### config.mk
export PLATFORM = ihp-sg13g2
export DESIGN_NAME = lfu_buf_lookup
export DESIGN_NICKNAME = d
export VERILOG_FILES = /design/src/rtl/lfu_pkg.sv /design/src/rtl/lfu_tag_store.sv /design/src/rtl/lfu_buf_lookup.sv
export SDC_FILE = /design/constraint.sdc
export NUM_CORES = 1
export LEC_CHECK = 0
export ABC_AREA = 1
export BUFFER_PORTS_ARGS = -buffer_cell sg13g2_buf_2
export CAP_MARGIN = 20
export CORE_MARGIN = 35
export CORE_UTILIZATION = 35
export CTS_CLUSTER_SIZE = 6
export DETAILED_ROUTE_END_ITERATION = 10
export GPL_TIMING_DRIVEN = 0
export PLACE_DENSITY = 0.54
export SETUP_SLACK_MARGIN = 0.1
export SLEW_MARGIN = 20
export SYNTH_ARGS = -nofsm -noshare
export SYNTH_HDL_FRONTEND = slang
export SYNTH_HIERARCHICAL = 1
export SYNTH_SLANG_ARGS = --single-unit
### constraint.sdc
create_clock -name clk -period 1.29 [get_ports clk]
set_input_delay 0.258 -clock clk [delete_from_list [all_inputs] [get_ports clk]]
set_output_delay 0.258 -clock clk [all_outputs]
set_load 0.05 [all_outputs]
### src/rtl/lfu_pkg.sv
// Shared encodings and sizes for the LFU buffer lookup front-end.
package lfu_pkg;
    localparam int NUM_BUF = 4;
    localparam int BUF_W   = 2;

    typedef enum logic [2:0] {
        IDLE  = 3'd0,
        CMP   = 3'd1,
        REQ   = 3'd2,
        GRANT = 3'd3,
        FILL  = 3'd4,
        RSP   = 3'd5
    } state_t;
endpackage

### src/rtl/lfu_tag_store.sv
// Four-entry fully associative tag store with combinational compare and free-slot search.
module lfu_tag_store
    import lfu_pkg::*;
#(
    parameter int TAG_W = 8
) (
    input  logic             clk,
    input  logic             rst,
    input  logic             we,
    input  logic [BUF_W-1:0] widx,
    input  logic [TAG_W-1:0] wtag,
    input  logic             flush,
    input  logic [TAG_W-1:0] tag,
    output logic             hit,
    output logic [BUF_W-1:0] hit_idx,
    output logic             any_free,
    output logic [BUF_W-1:0] free_idx
);
    logic [NUM_BUF-1:0][TAG_W-1:0] tags;
    logic [NUM_BUF-1:0]            vld;

    always_ff @(posedge clk or posedge rst) begin
        if (rst) begin
            tags <= '0;
            vld  <= '0;
        end else if (flush) begin
            vld <= '0;
        end else if (we) begin
            tags[widx] <= wtag;
            vld[widx]  <= 1'b1;
        end
    end

    // Scan high to low so the lowest matching / free index wins.
    always_comb begin
        hit      = 1'b0;
        hit_idx  = '0;
        any_free = 1'b0;
        free_idx = '0;
        for (int i = NUM_BUF - 1; i >= 0; i--) begin
            if (vld[i] && tags[i] == tag) begin
                hit     = 1'b1;
                hit_idx = BUF_W'(i);
            end
            if (!vld[i]) begin
                any_free = 1'b1;
                free_idx = BUF_W'(i);
            end
        end
    end
endmodule

### src/rtl/lfu_buf_lookup.sv
// Lookup front-end: resolves a tag to a buffer, allocating a free or LFU-chosen victim on miss.
module lfu_buf_lookup
    import lfu_pkg::*;
#(
    parameter int TAG_W  = 8,
    parameter int FF_DLY = 1
) (
    input  logic             clk,
    input  logic             rst,
    input  logic             req_vld,
    input  logic [TAG_W-1:0] req_tag,
    output logic             req_rdy,
    input  logic             flush,
    output logic             rsp_vld,
    output logic             rsp_hit,
    output logic [BUF_W-1:0] rsp_buf,
    input  logic             rsp_rdy,
    output logic             ref_vld,
    output logic [BUF_W-1:0] ref_buf_numbr,
    output logic             new_buf_req,
    input  logic [BUF_W-1:0] buf_num_replc
);
    state_t           state;
    logic [TAG_W-1:0] tag_q;
    logic [BUF_W-1:0] fill_idx;
    logic             hit, any_free;
    logic [BUF_W-1:0] hit_idx, free_idx;

    assign req_rdy = (state == IDLE) && !flush;

    lfu_tag_store #(.TAG_W(TAG_W)) u_store (
        .clk      (clk),
        .rst      (rst),
        .we       (state == FILL),
        .widx     (fill_idx),
        .wtag     (tag_q),
        .flush    (flush && state == IDLE),
        .tag      (tag_q),
        .hit      (hit),
        .hit_idx  (hit_idx),
        .any_free (any_free),
        .free_idx (free_idx)
    );

    always_ff @(posedge clk or posedge rst) begin
        if (rst) begin
            state         <= IDLE;
            tag_q         <= '0;
            fill_idx      <= '0;
            rsp_vld       <= 1'b0;
            rsp_hit       <= 1'b0;
            rsp_buf       <= '0;
            ref_vld       <= 1'b0;
            ref_buf_numbr <= '0;
            new_buf_req   <= 1'b0;
        end else begin
            ref_vld     <= 1'b0;
            new_buf_req <= 1'b0;
            case (state)
                IDLE: if (!flush && req_vld) begin
                    tag_q <= req_tag;
                    state <= CMP;
                end
                CMP: if (hit) begin
                    rsp_vld       <= 1'b1;
                    rsp_hit       <= 1'b1;
                    rsp_buf       <= hit_idx;
                    ref_vld       <= 1'b1;
                    ref_buf_numbr <= hit_idx;
                    state         <= RSP;
                end else if (any_free) begin
                    fill_idx <= free_idx;
                    state    <= FILL;
                end else begin
                    new_buf_req <= 1'b1;
                    state       <= REQ;
                end
                REQ:   state <= GRANT;
                // LFU answer is valid the cycle after the request pulse.
                GRANT: begin
                    fill_idx <= buf_num_replc;
                    state    <= FILL;
                end
                FILL: begin
                    rsp_vld       <= 1'b1;
                    rsp_hit       <= 1'b0;
                    rsp_buf       <= fill_idx;
                    ref_vld       <= 1'b1;
                    ref_buf_numbr <= fill_idx;
                    state         <= RSP;
                end
                RSP: if (rsp_rdy) begin
                    rsp_vld <= 1'b0;
                    state   <= IDLE;
                end
                default: state <= IDLE;
            endcase
        end
    end
endmodule

; ---- After elaboration in Yosys (flattened, before gate mapping)
; Cells that the tools add are included.
[classes]
mux = 42
n_bitwise = 2
n_eq_ne = 14
n_lt_le_gt_ge = 2
reduce_logical = 20
[ops]
columns = op, count
row1 = 32-bit bitwise mux, 1
row2 = 8-bit == test, 4
row3 = 2-bit two-way mux, 11
row4 = 3-bit one-hot mux with 6 select lines, 1
row5 = 8-bit demux with 2-bit select, 1
row6 = 1-bit two-way mux, 15
row7 = 3-bit two-way mux, 4
row8 = 1-bit logical AND, 8
row9 = 4-bit two-way mux, 2
row10 = 8-bit two-way mux, 1
row11 = 2-bit inequality test (second input constant), 4
row12 = 2-bit one-hot mux with 2 select lines, 2
row13 = 2-bit AND reduction, 4
row14 = 3-bit by 2-bit == test with 1-bit output (second input constant), 2
row15 = 3-bit == test (second input constant), 2
row16 = 3-bit AND reduction, 2
row17 = 2-bit nonzero test, 3
row18 = 4-bit bitwise OR, 1
row19 = 1-bit one-hot mux with 2 select lines, 2
row20 = 3-bit by 1-bit == test with 1-bit output (second input constant), 1
row21 = 3-bit logical NOT, 1
row22 = 2-bit by 3-bit < comparator with 1-bit output (second input constant), 1
row23 = 1-bit one-hot mux with 3 select lines, 1
row24 = 3-bit nonzero test, 1
row25 = 5 further kinds, 5
[totals]
register_bits = 55
wordCells = 93
inputBits = 15
output_inout_bits = 9

; ---- Logic depth before layout (Yosys ltp)
; Gate-level depths: netlist of the first run.
[logic_depth]
ltp_word = 8
depth_mapped = 15
mapped_depth_nobuf = 15

; ---- Hierarchy
; The synthesis of the first run kept the hierarchy.
[by_module_without_submodules]
columns = module, seq_area_each_um2, instances, cells_per_inst, area_each_um2
row1 = lfu_tag_store, 1763.6, 1, 267, 3830.2
row2 = lfu_buf_lookup, 930.8, 1, 112, 1680.1

; ---- Worst setup path after synthesis of the first run
; OpenSTA, ideal clock, no wires.
[synth_path]
path_type = reg2reg
startpoint = register tag_q[6]
endpoint = register ref_buf_numbr[0]
setup_time_ns = 0.120
period_less_slack_ns = 1.191
path_stages_with_launch = 15
t_arrival_ns = 1.072
slack_ns = 0.099
t_required_ns = 1.170
n_path_buf = 0
cell_sequence = dfrbpq_1 -> inv_2 -> nand2_1 -> nand3_1 -> nor3_1 -> nor2b_2 -> nor2_1 -> nand2_2 -> inv_1 -> nor2_1 -> nand2_1 -> nand2_2 -> inv_1 -> nand2_1 -> nand2_1
[synth_between]
elab_chain_cells = 8
word_cells_on_any_way = 20
classes_between = eq/ne (5) / mux (10) / reduce/logical (5)
[synth_rtl]
columns = element, line
row1 = "start, declared", lfu_buf_lookup.sv:24  ; logic [TAG_W-1:0] tag_q;
row2 = "start signal, assigned", lfu_buf_lookup.sv:61  ; tag_q <= req_tag;
row3 = 8-bit == test, lfu_tag_store.sv:41  ; if (vld[i] && tags[i] == tag) begin
row4 = 1-bit logical AND, lfu_tag_store.sv:41
row5 = 1-bit two-way mux (3 in series), lfu_tag_store.sv:41
row6 = 1-bit two-way mux (*), lfu_tag_store.sv:41
row7 = via hit, lfu_buf_lookup.sv:26  ; logic hit, any_free;
row8 = 2-bit inequality test (no line) (*), -
row9 = 2-bit AND reduction (no line) (*), -
row10 = "end signal, assigned", lfu_buf_lookup.sv:69  ; ref_buf_numbr <= hit_idx;
row11 = "end signal, assigned", lfu_buf_lookup.sv:89  ; ref_buf_numbr <= fill_idx;
row12 = "end, declared", lfu_buf_lookup.sv:19  ; output logic [BUF_W-1:0] ref_buf_numbr,
; Mark *: on every way through the listed nets, which the timed path passes. The rest lies on a longest branch. The select of a mux whose other input is x is not followed.
; A chain may end at the register's enable or synchronous reset.

; ---- Final worst setup path of the first run
[layout_path]
startpoint = register state[1]
endpoint = register ref_buf_numbr[1]
[layout_between]
elab_chain_cells = 3
word_cells_on_any_way = 6
classes_between = eq/ne (3) / mux (1) / reduce/logical (2)
[layout_rtl]
columns = element, line
row1 = "start, declared", lfu_buf_lookup.sv:23  ; state_t state;
row2 = "start signal, assigned", lfu_buf_lookup.sv:47  ; state <= IDLE;
row3 = "start signal, assigned", lfu_buf_lookup.sv:62  ; state <= CMP;
row4 = "start signal, assigned", lfu_buf_lookup.sv:70  ; state <= RSP;
row5 = 3-bit by 1-bit == test with 1-bit output / 3-bit == test (equally long branches), lfu_buf_lookup.sv:59  ; case (state)
row6 = 2-bit inequality test (no line) / 2-bit nonzero test (equally long branches), -
row7 = 2-bit AND reduction (no line), -
; Parallel ways exist; a longest one is shown, timed or not.

==> flow_summary_export.csv, run 1 <==
group,metric,value,unit
detailed_routing,drt-wirelength-per-cell,24.2,µm
pwr,vdd_drop_max,0.0123,V
global_routing,grt_pass1_wl,18400,µm
setup_path,timing.critical_path.cells,"buf_8 > buf_16 > nor2_2 > buf_1 > buf_1 > buf_1 > buf_1 > buf_1 > buf_1 > buf_1 > buf_1 > nand3_1 > nand2_1 > nand2_1 > nand2_2",
layout,fillerInstances,938,
clock_tree,clk_path_buf_depth,2,
floorplan,width_of_the_die,195,µm
detailed_routing,drtAntennaViolNets,0,
sta,setup_violations,7,
layout,final_net_count,500,
detailed_routing,metal3_wire_length,5000,µm
detailed_routing,drt-initial-drc-count,121,
sta,worst_clock_skew,0.00704,ns
sta,final-max-slew-violation-count,0,
clock_tree,clock_tree.root_cell,"sg13g2_buf_4",
clock_tree,cts.htree.levels,3,
floorplan,floorplan.die.height,195,µm
synth,synth-seq-area-share,48.9,%
detailed_routing,detail_route.drc_violations,0,
setup_path,crit_path_max_cell_delay,0.19,ns
detailed_routing,vias_per_cell,5.63,
clock_tree,clkSinkCount,55,
floorplan,nWellTaps,0,
floorplan,core_area,15200,µm²
clock_tree,worst_setup_hold_path_clk_slew,0.05,ns
clock_tree,clk-insertion-delay-late,0.24,ns
global_routing,antenna_violations_before_repair,0,
global_routing,grt_use_total,4.13,%
global_routing,via_count_of_the_first_global_routing_pass,2865,
floorplan,design.die.area,38200,µm²
detailed_routing,wl_metal2,6400,µm
sta,finalWorstPathRequiredPeriod,1.40,ns
outcome,violations,"negative setup slack",
run,maxCapViolCount,0,
detailed_routing,metal4WireLength,330,µm
sta,final_min_period_over_clock_period,108,%
setup_path,critical_path.startpoint_type,"register",
layout,multi_input_comb_area,2460,µm²
floorplan,row_count,32,
outcome,run_status,"complete, but fails checks",
setup_path,critical_path.endpoint_type,"register",
sta,hold_viol_final,0,
setup_path,critical_path.slowest_cell,"sg13g2_dfrbpq_2",
synth,synthesis.instances,379,
setup_path,worstPathArrival,1.52,ns
sta,transition_time_at_the_pin_with_the_least_slew_margin,0.253,ns
sta,timing.slew.headroom,89.9,%
sta,worst_slack,-0.106,ns
global_routing,grt_remaining_overflow,0,
global_routing,pin_count_of_the_biggest_net_entering_global_routing,9,
setup_path,critical_path_required,1.41,ns
sta,max_fanout_violation_count,0,
sta,finalSetupTns,-0.276,ns
sta,rsz_0062_raised_after_global_routing,"true",
layout,sequential_cell_area,2710,µm²
layout,layout-drive-gt1-share,23.6,%
synth,area_of_the_mapped_netlist,5510,µm²
clock_tree,cts_hold_buf,0,
detailed_routing,drt_first_pass_iters,4,
synth,syn_avg_cell_area,14.5,µm²
layout,antenna_cells,0,
clock_tree,cts-buffers-inserted,9,
sta,achievable_clock_frequency,717,MHz
pwr,power_density,1080,nW/µm²
layout,synthToLayoutAreaGrowth,23.6,%
floorplan,io-pin-count,24,
detailed_routing,vias,2726,
place,place_worst_setup_slack,-0.365,ns
worst_hold_path,holdCritPathClass,"in2reg",
synth,postSynthNetCount,394,
synth,synth-seq-cells,55,
synth,yosysUniqueCellTypes,27,
setup_path,crit_type,"reg2reg",
floorplan,initial_utilization,36.4,%
setup_path,worst_path_most_repeated_cell,"sg13g2_buf_1",
clock_tree,tritoncts,"done",
setup_path,critical_path_peak_fanout,8,
place,post-dp-hpwl,8540,µm
synth,ys_warn_count,4,
detailed_routing,totalWireLength,11700,µm
pwr,static-leakage-power,558,nW
place,placement.io_buffers,22,
place,gp_routability_congestion,0.474,
sta,timing.hold.ws,0.185,ns
cell families after synthesis:
kind of cell	synth area share (%)
AOI/OAI and AO/OA	9.65
xor gates and xnor gates	4.21
buffers and inverters	7.97
DFF	48.9
and+or+nand+nor	29.3
cells in the final DEF, fill, tap and decap left out, types with 3 or more instances in the layout:
cell and n:
sg13g2_buf_2 27, sg13g2_inv_2 9, sg13g2_buf_1 60, sg13g2_nand3_1 32
sg13g2_buf_4 14, sg13g2_a21oi_1 6, sg13g2_buf_16 5, sg13g2_nand4_1 3
sg13g2_nand2b_1 7, sg13g2_nand2_1 96, sg13g2_dfrbpq_1 45, sg13g2_nand2_2 11
sg13g2_nor2_1 20, sg13g2_nor2b_2 3, sg13g2_nor2_2 13, sg13g2_o21ai_1 48
sg13g2_xor2_1 8, sg13g2_nor3_2 5, sg13g2_inv_1 31, sg13g2_dfrbpq_2 10
sg13g2_nor2b_1 3, sg13g2_xnor2_1 8, sg13g2_buf_8 12
metal layers:
metal / global-route usage (%) / vias to the layer above / part of all wire (%)
Metal2: 10.3 / 1215 / 55
Metal4: 0 / 0 / 2.8
Metal3: 6.63 / 46 / 43
Metal5: 0 / - / 0
Metal1: - / 1465 / -
sequential cells by signal, indices dropped and copies added, names as in the netlist, 2 cells and up:
name           cells
fill_idx           2
ref_buf_numbr      2
state              3
tag_q              8
u_store/tags      32
u_store/vld        4
final cells by class:
cell class              instances  area share (%)
clock inverters                 1          0.0799
inverters                      40            3.52
flip-flops and latches         55            39.8
multi-input cells             270            36.1
clock buffers                   9            1.92
repair buffers                 95            14.9
plain buffers                  14            3.60
metrics by stage:
| step | cell area [µm²] | std cells | util (%) | power [mW] |
|---|---|---|---|---|
| after global routing | 6810 | 484 | 44.9 | 7.82 |
| after floorplan | 5520 | 379 | - | 5.45 |
| after global placement | 5720 | 401 | 37.7 | 6.06 |
| final | 6810 | 484 | 44.9 | 7.35 |
| after detailed placement | 5830 | 416 | 38.4 | 6.10 |
| after CTS | 6680 | 474 | 44.1 | 7.23 |
worst paths after layout:
path | startpoint | to | slack [ns] | cells after the start
max reg2reg | state[1] | ref_buf_numbr[1] | -0.11 | 15
min | req_tag[4] | tag_q[4] | 0.19 | 3
min in group asynchronous | rst | u_store/vld[2] | 0.29 | 2
max | state[1] | ref_buf_numbr[1] | -0.11 | 15
min reg2reg | rsp_vld | rsp_vld | 0.30 | 2
max in group asynchronous | rst | new_buf_req | 0.31 | 5
synthesized netlist by cell type, drive strengths merged:
cell    count  share of area, %
o21ai      48               7.9
xor2        8               2.1
xnor2       8               2.1
a21o        1              0.23
nor4        1              0.40
nor3        5               1.1
dfrbpq     55                49
buf        14               3.8
a22oi       1              0.20
nor2b       6               1.2
nand4       3              0.59
nor2       33               4.7
a21oi       8               1.3
inv        40               4.2
nand2     107                14
nand2b      8               1.4
nand3b      1              0.23
nand3      32               5.3
what timing repair did:
action | 4_1_cts | 5_1_grt
pin swaps | 17 | 15
setup buffers | 48 | 10
resized for setup | 59 | 11
endpoints found under the setup margin | 50 | 56
report_power, final:
group          total [mW]  internal, mW  switching (mW)
clock network       0.622         0.260           0.362
registers            3.78          3.32           0.454
logic                2.95          1.35            1.60
worst max-delay path, delay by kind of cell (launching register included):
family | cells | cell delay, ns
flops | 1 | 0.19
simple gates | 5 | 0.33
buf+inv | 10 | 0.76
Power figures use the tool's default switching activity.
==> run 2: changes to the inputs <==
- RECOVER_POWER: not set -> 50
==> run 2 against run 1 <==
Register-to-register slack hardly changed. Worst hold slack did not move. Sequential power is essentially flat. Critical path type unchanged. Cell count unchanged. Non-clock buffer count unchanged. Clock skew is the same. The flow still finishes with violations (negative setup slack). Cell area about the same. Total power is essentially flat. Flip-flop and latch count stayed put. Via count unchanged. Wire length about the same. Sequential share of layout area is essentially flat.
==> flow_summary_export.csv, run 2 (synthesis gave the netlist of run 1 again) <==
group,metric,value,unit
global_routing,globalRoutemetal4Util,0,%
sta,hold_viol_final,0,
place,post-dp-hpwl,8540,µm
detailed_routing,metal3_wire_length,5000,µm
sta,setup_violations,7,
sta,final-max-slew-violation-count,0,
global_routing,grt_remaining_overflow,0,
layout,final_net_count,500,
place,gp_routability_congestion,0.474,
floorplan,nWellTaps,0,
sta,finalWorstPathRequiredPeriod,1.40,ns
global_routing,globalRoute.busiestLayer,"Metal2",
sta,max_fanout_violation_count,0,
floorplan,width_of_the_die,195,µm
detailed_routing,totalWireLength,11700,µm
clock_tree,clock_tree.root_cell,"sg13g2_buf_4",
floorplan,design.die.area,38200,µm²
layout,max_flop_register,"u_store/tags",
pwr,static-leakage-power,558,nW
setup_path,critical_path_required,1.41,ns
detailed_routing,vias_per_cell,5.63,
pwr,vdd_drop_max,0.0123,V
global_routing,grtUsagemetal3,6.63,%
detailed_routing,metal4WireLength,330,µm
sta,achievable_clock_frequency,717,MHz
sta,worst_slack,-0.106,ns
clock_tree,cts_hold_buf,0,
setup_path,worst_path_dominant_cell_family,"buffers and inverters",
setup_path,critical_path.startpoint_type,"register",
layout,synthToLayoutAreaGrowth,23.6,%
sta,rsz_0062_raised_after_global_routing,"true",
clock_tree,cts-buffers-inserted,9,
clock_tree,worst_setup_hold_path_clk_slew,0.05,ns
setup_path,worst_path_most_repeated_cell,"sg13g2_buf_1",
detailed_routing,drt_first_pass_iters,4,
setup_path,worstPathArrival,1.52,ns
sta,worst_clock_skew,0.00704,ns
layout,instances_no_fill,484,
layout,layout-drive-gt1-share,23.3,%
layout,most_common_library_cell_in_the_layout_ignoring_fill_and_taps,"sg13g2_nand2_1",
global_routing,groute.layer.metal2.usage,10.3,%
place,post_dp_cell_area,5830,µm²
global_routing,grt_use_total,4.13,%
detailed_routing,vias,2726,
layout,fillerInstances,937,
floorplan,io-pin-count,24,
clock_tree,cts.htree.levels,3,
setup_path,crit_path_max_cell_delay,0.19,ns
place,dp.cells,416,
layout,largestRegisters,"u_store/tags (32), tag_q (8), u_store/vld (4)",
setup_path,timing.critical_path.cells,"buf_8 > buf_16 > nor2_2 > buf_1 > buf_1 > buf_1 > buf_1 > buf_1 > buf_1 > buf_1 > buf_1 > nand3_1 > nand2_1 > nand2_1 > nand2_2",
layout,largest_register_ffs,32,
setup_path,critical_path_peak_fanout,8,
sta,final_min_period_over_clock_period,108,%
run,maxCapViolCount,0,
detailed_routing,wl_metal2,6400,µm
detailed_routing,drt-initial-drc-count,121,
layout,layout_common_cells,"sg13g2_nand2_1, sg13g2_buf_1, sg13g2_o21ai_1",
detailed_routing,drt-wirelength-per-cell,24.3,µm
layout,antenna_cells,0,
detailed_routing,drtAntennaViolNets,0,
clock_tree,clk-insertion-delay-late,0.24,ns
pwr,design_power_total,7.35,mW
sta,timing.slew.headroom,89.9,%
floorplan,core_area,15200,µm²
clock_tree,clkSinkCount,55,
pwr,power_density,1080,nW/µm²
global_routing,via_count_of_the_first_global_routing_pass,2865,
global_routing,antenna_violations_before_repair,0,
floorplan,row_count,32,
setup_path,critical_path.slowest_cell,"sg13g2_dfrbpq_2",
floorplan,initial_utilization,36.4,%
worst_hold_path,holdCritPathClass,"in2reg",
outcome,violations,"negative setup slack",
floorplan,floorplan.die.height,195,µm
clock_tree,clk_path_buf_depth,2,
place,place_worst_setup_slack,-0.365,ns
global_routing,pin_count_of_the_biggest_net_entering_global_routing,9,
clock_tree,tritoncts,"done",
sta,transition_time_at_the_pin_with_the_least_slew_margin,0.253,ns
setup_path,critPathBufInv,10,
layout,fin_area,6810,µm²
detailed_routing,detail_route.drc_violations,0,
place,placement.io_buffers,22,
outcome,run_status,"complete, but fails checks",
setup_path,crit_type,"reg2reg",
setup_path,critical_path.endpoint_type,"register",
global_routing,grt_pass1_wl,18400,µm
==> run 2: cell types whose count changed in the layout (fill, tap and decap cells not counted) <==
cell,before,now
sg13g2_buf_1,60,61
sg13g2_buf_2,27,26
==> run 2: tightest hold or removal path, cell delays in order <==
cell	delay [ns]
sg13g2_buf_2	0.06
sg13g2_nand3_1	0.04
sg13g2_nand2_1	0.04
==> run 2: timing repair <==
item / 4_1_cts / 5_1_grt
resized for setup: 59 / 11
setup buffers: 48 / 10
pin swaps: 17 / 15
setup endpoints to repair: 50 / 56
==> run 2: final cells by class <==
cell class | instances | area [µm²] | area share (%)
Clock inverter | 1 | 5.44 | 0.0799
Clock buffer | 9 | 131 | 1.92
Inverter | 40 | 240 | 3.52
Timing Repair Buffer | 95 | 1020 | 14.9
Multi-Input combinational cell | 270 | 2460 | 36.1
Buffer | 14 | 245 | 3.60
Sequential cell | 55 | 2710 | 39.8
==> run 2: stage by stage <==
step,setup TNS (ns),hold slack [ns],utilization [%]
3_5_place_dp,-11.56,0.285,38.4
2_1_floorplan,0,0.268,-
5_1_grt,-2.39,0.162,44.9
4_1_cts,-0.00960,0.174,44.1
6_report,-0.276,0.185,44.9
3_3_place_gp,-7.26,0.278,37.7
==> run 2: final timing paths <==
kind | from | to | slack [ns] | cells past startpoint
setup / recovery | state[1] | ref_buf_numbr[1] | -0.11 | 15
hold / removal | req_tag[4] | tag_q[4] | 0.19 | 3
setup reg to reg | state[1] | ref_buf_numbr[1] | -0.11 | 15
hold reg to reg | rsp_vld | rsp_vld | 0.30 | 2
max in group asynchronous | rst | new_buf_req | 0.31 | 5
min in group asynchronous | rst | u_store/vld[2] | 0.29 | 2
==> run 2: routing by layer <==
layer | vias to the layer above | share of wire, %
Metal1 | 1465 | -
Metal2 | 1215 | 55
Metal3 | 46 | 43
Metal4 | 0 | 2.8
Metal5 | - | 0
==> run 2: power breakdown <==
group / internal, mW / switching (mW)
registers: 3.32 / 0.454
clock network: 0.260 / 0.362
logic: 1.35 / 1.60
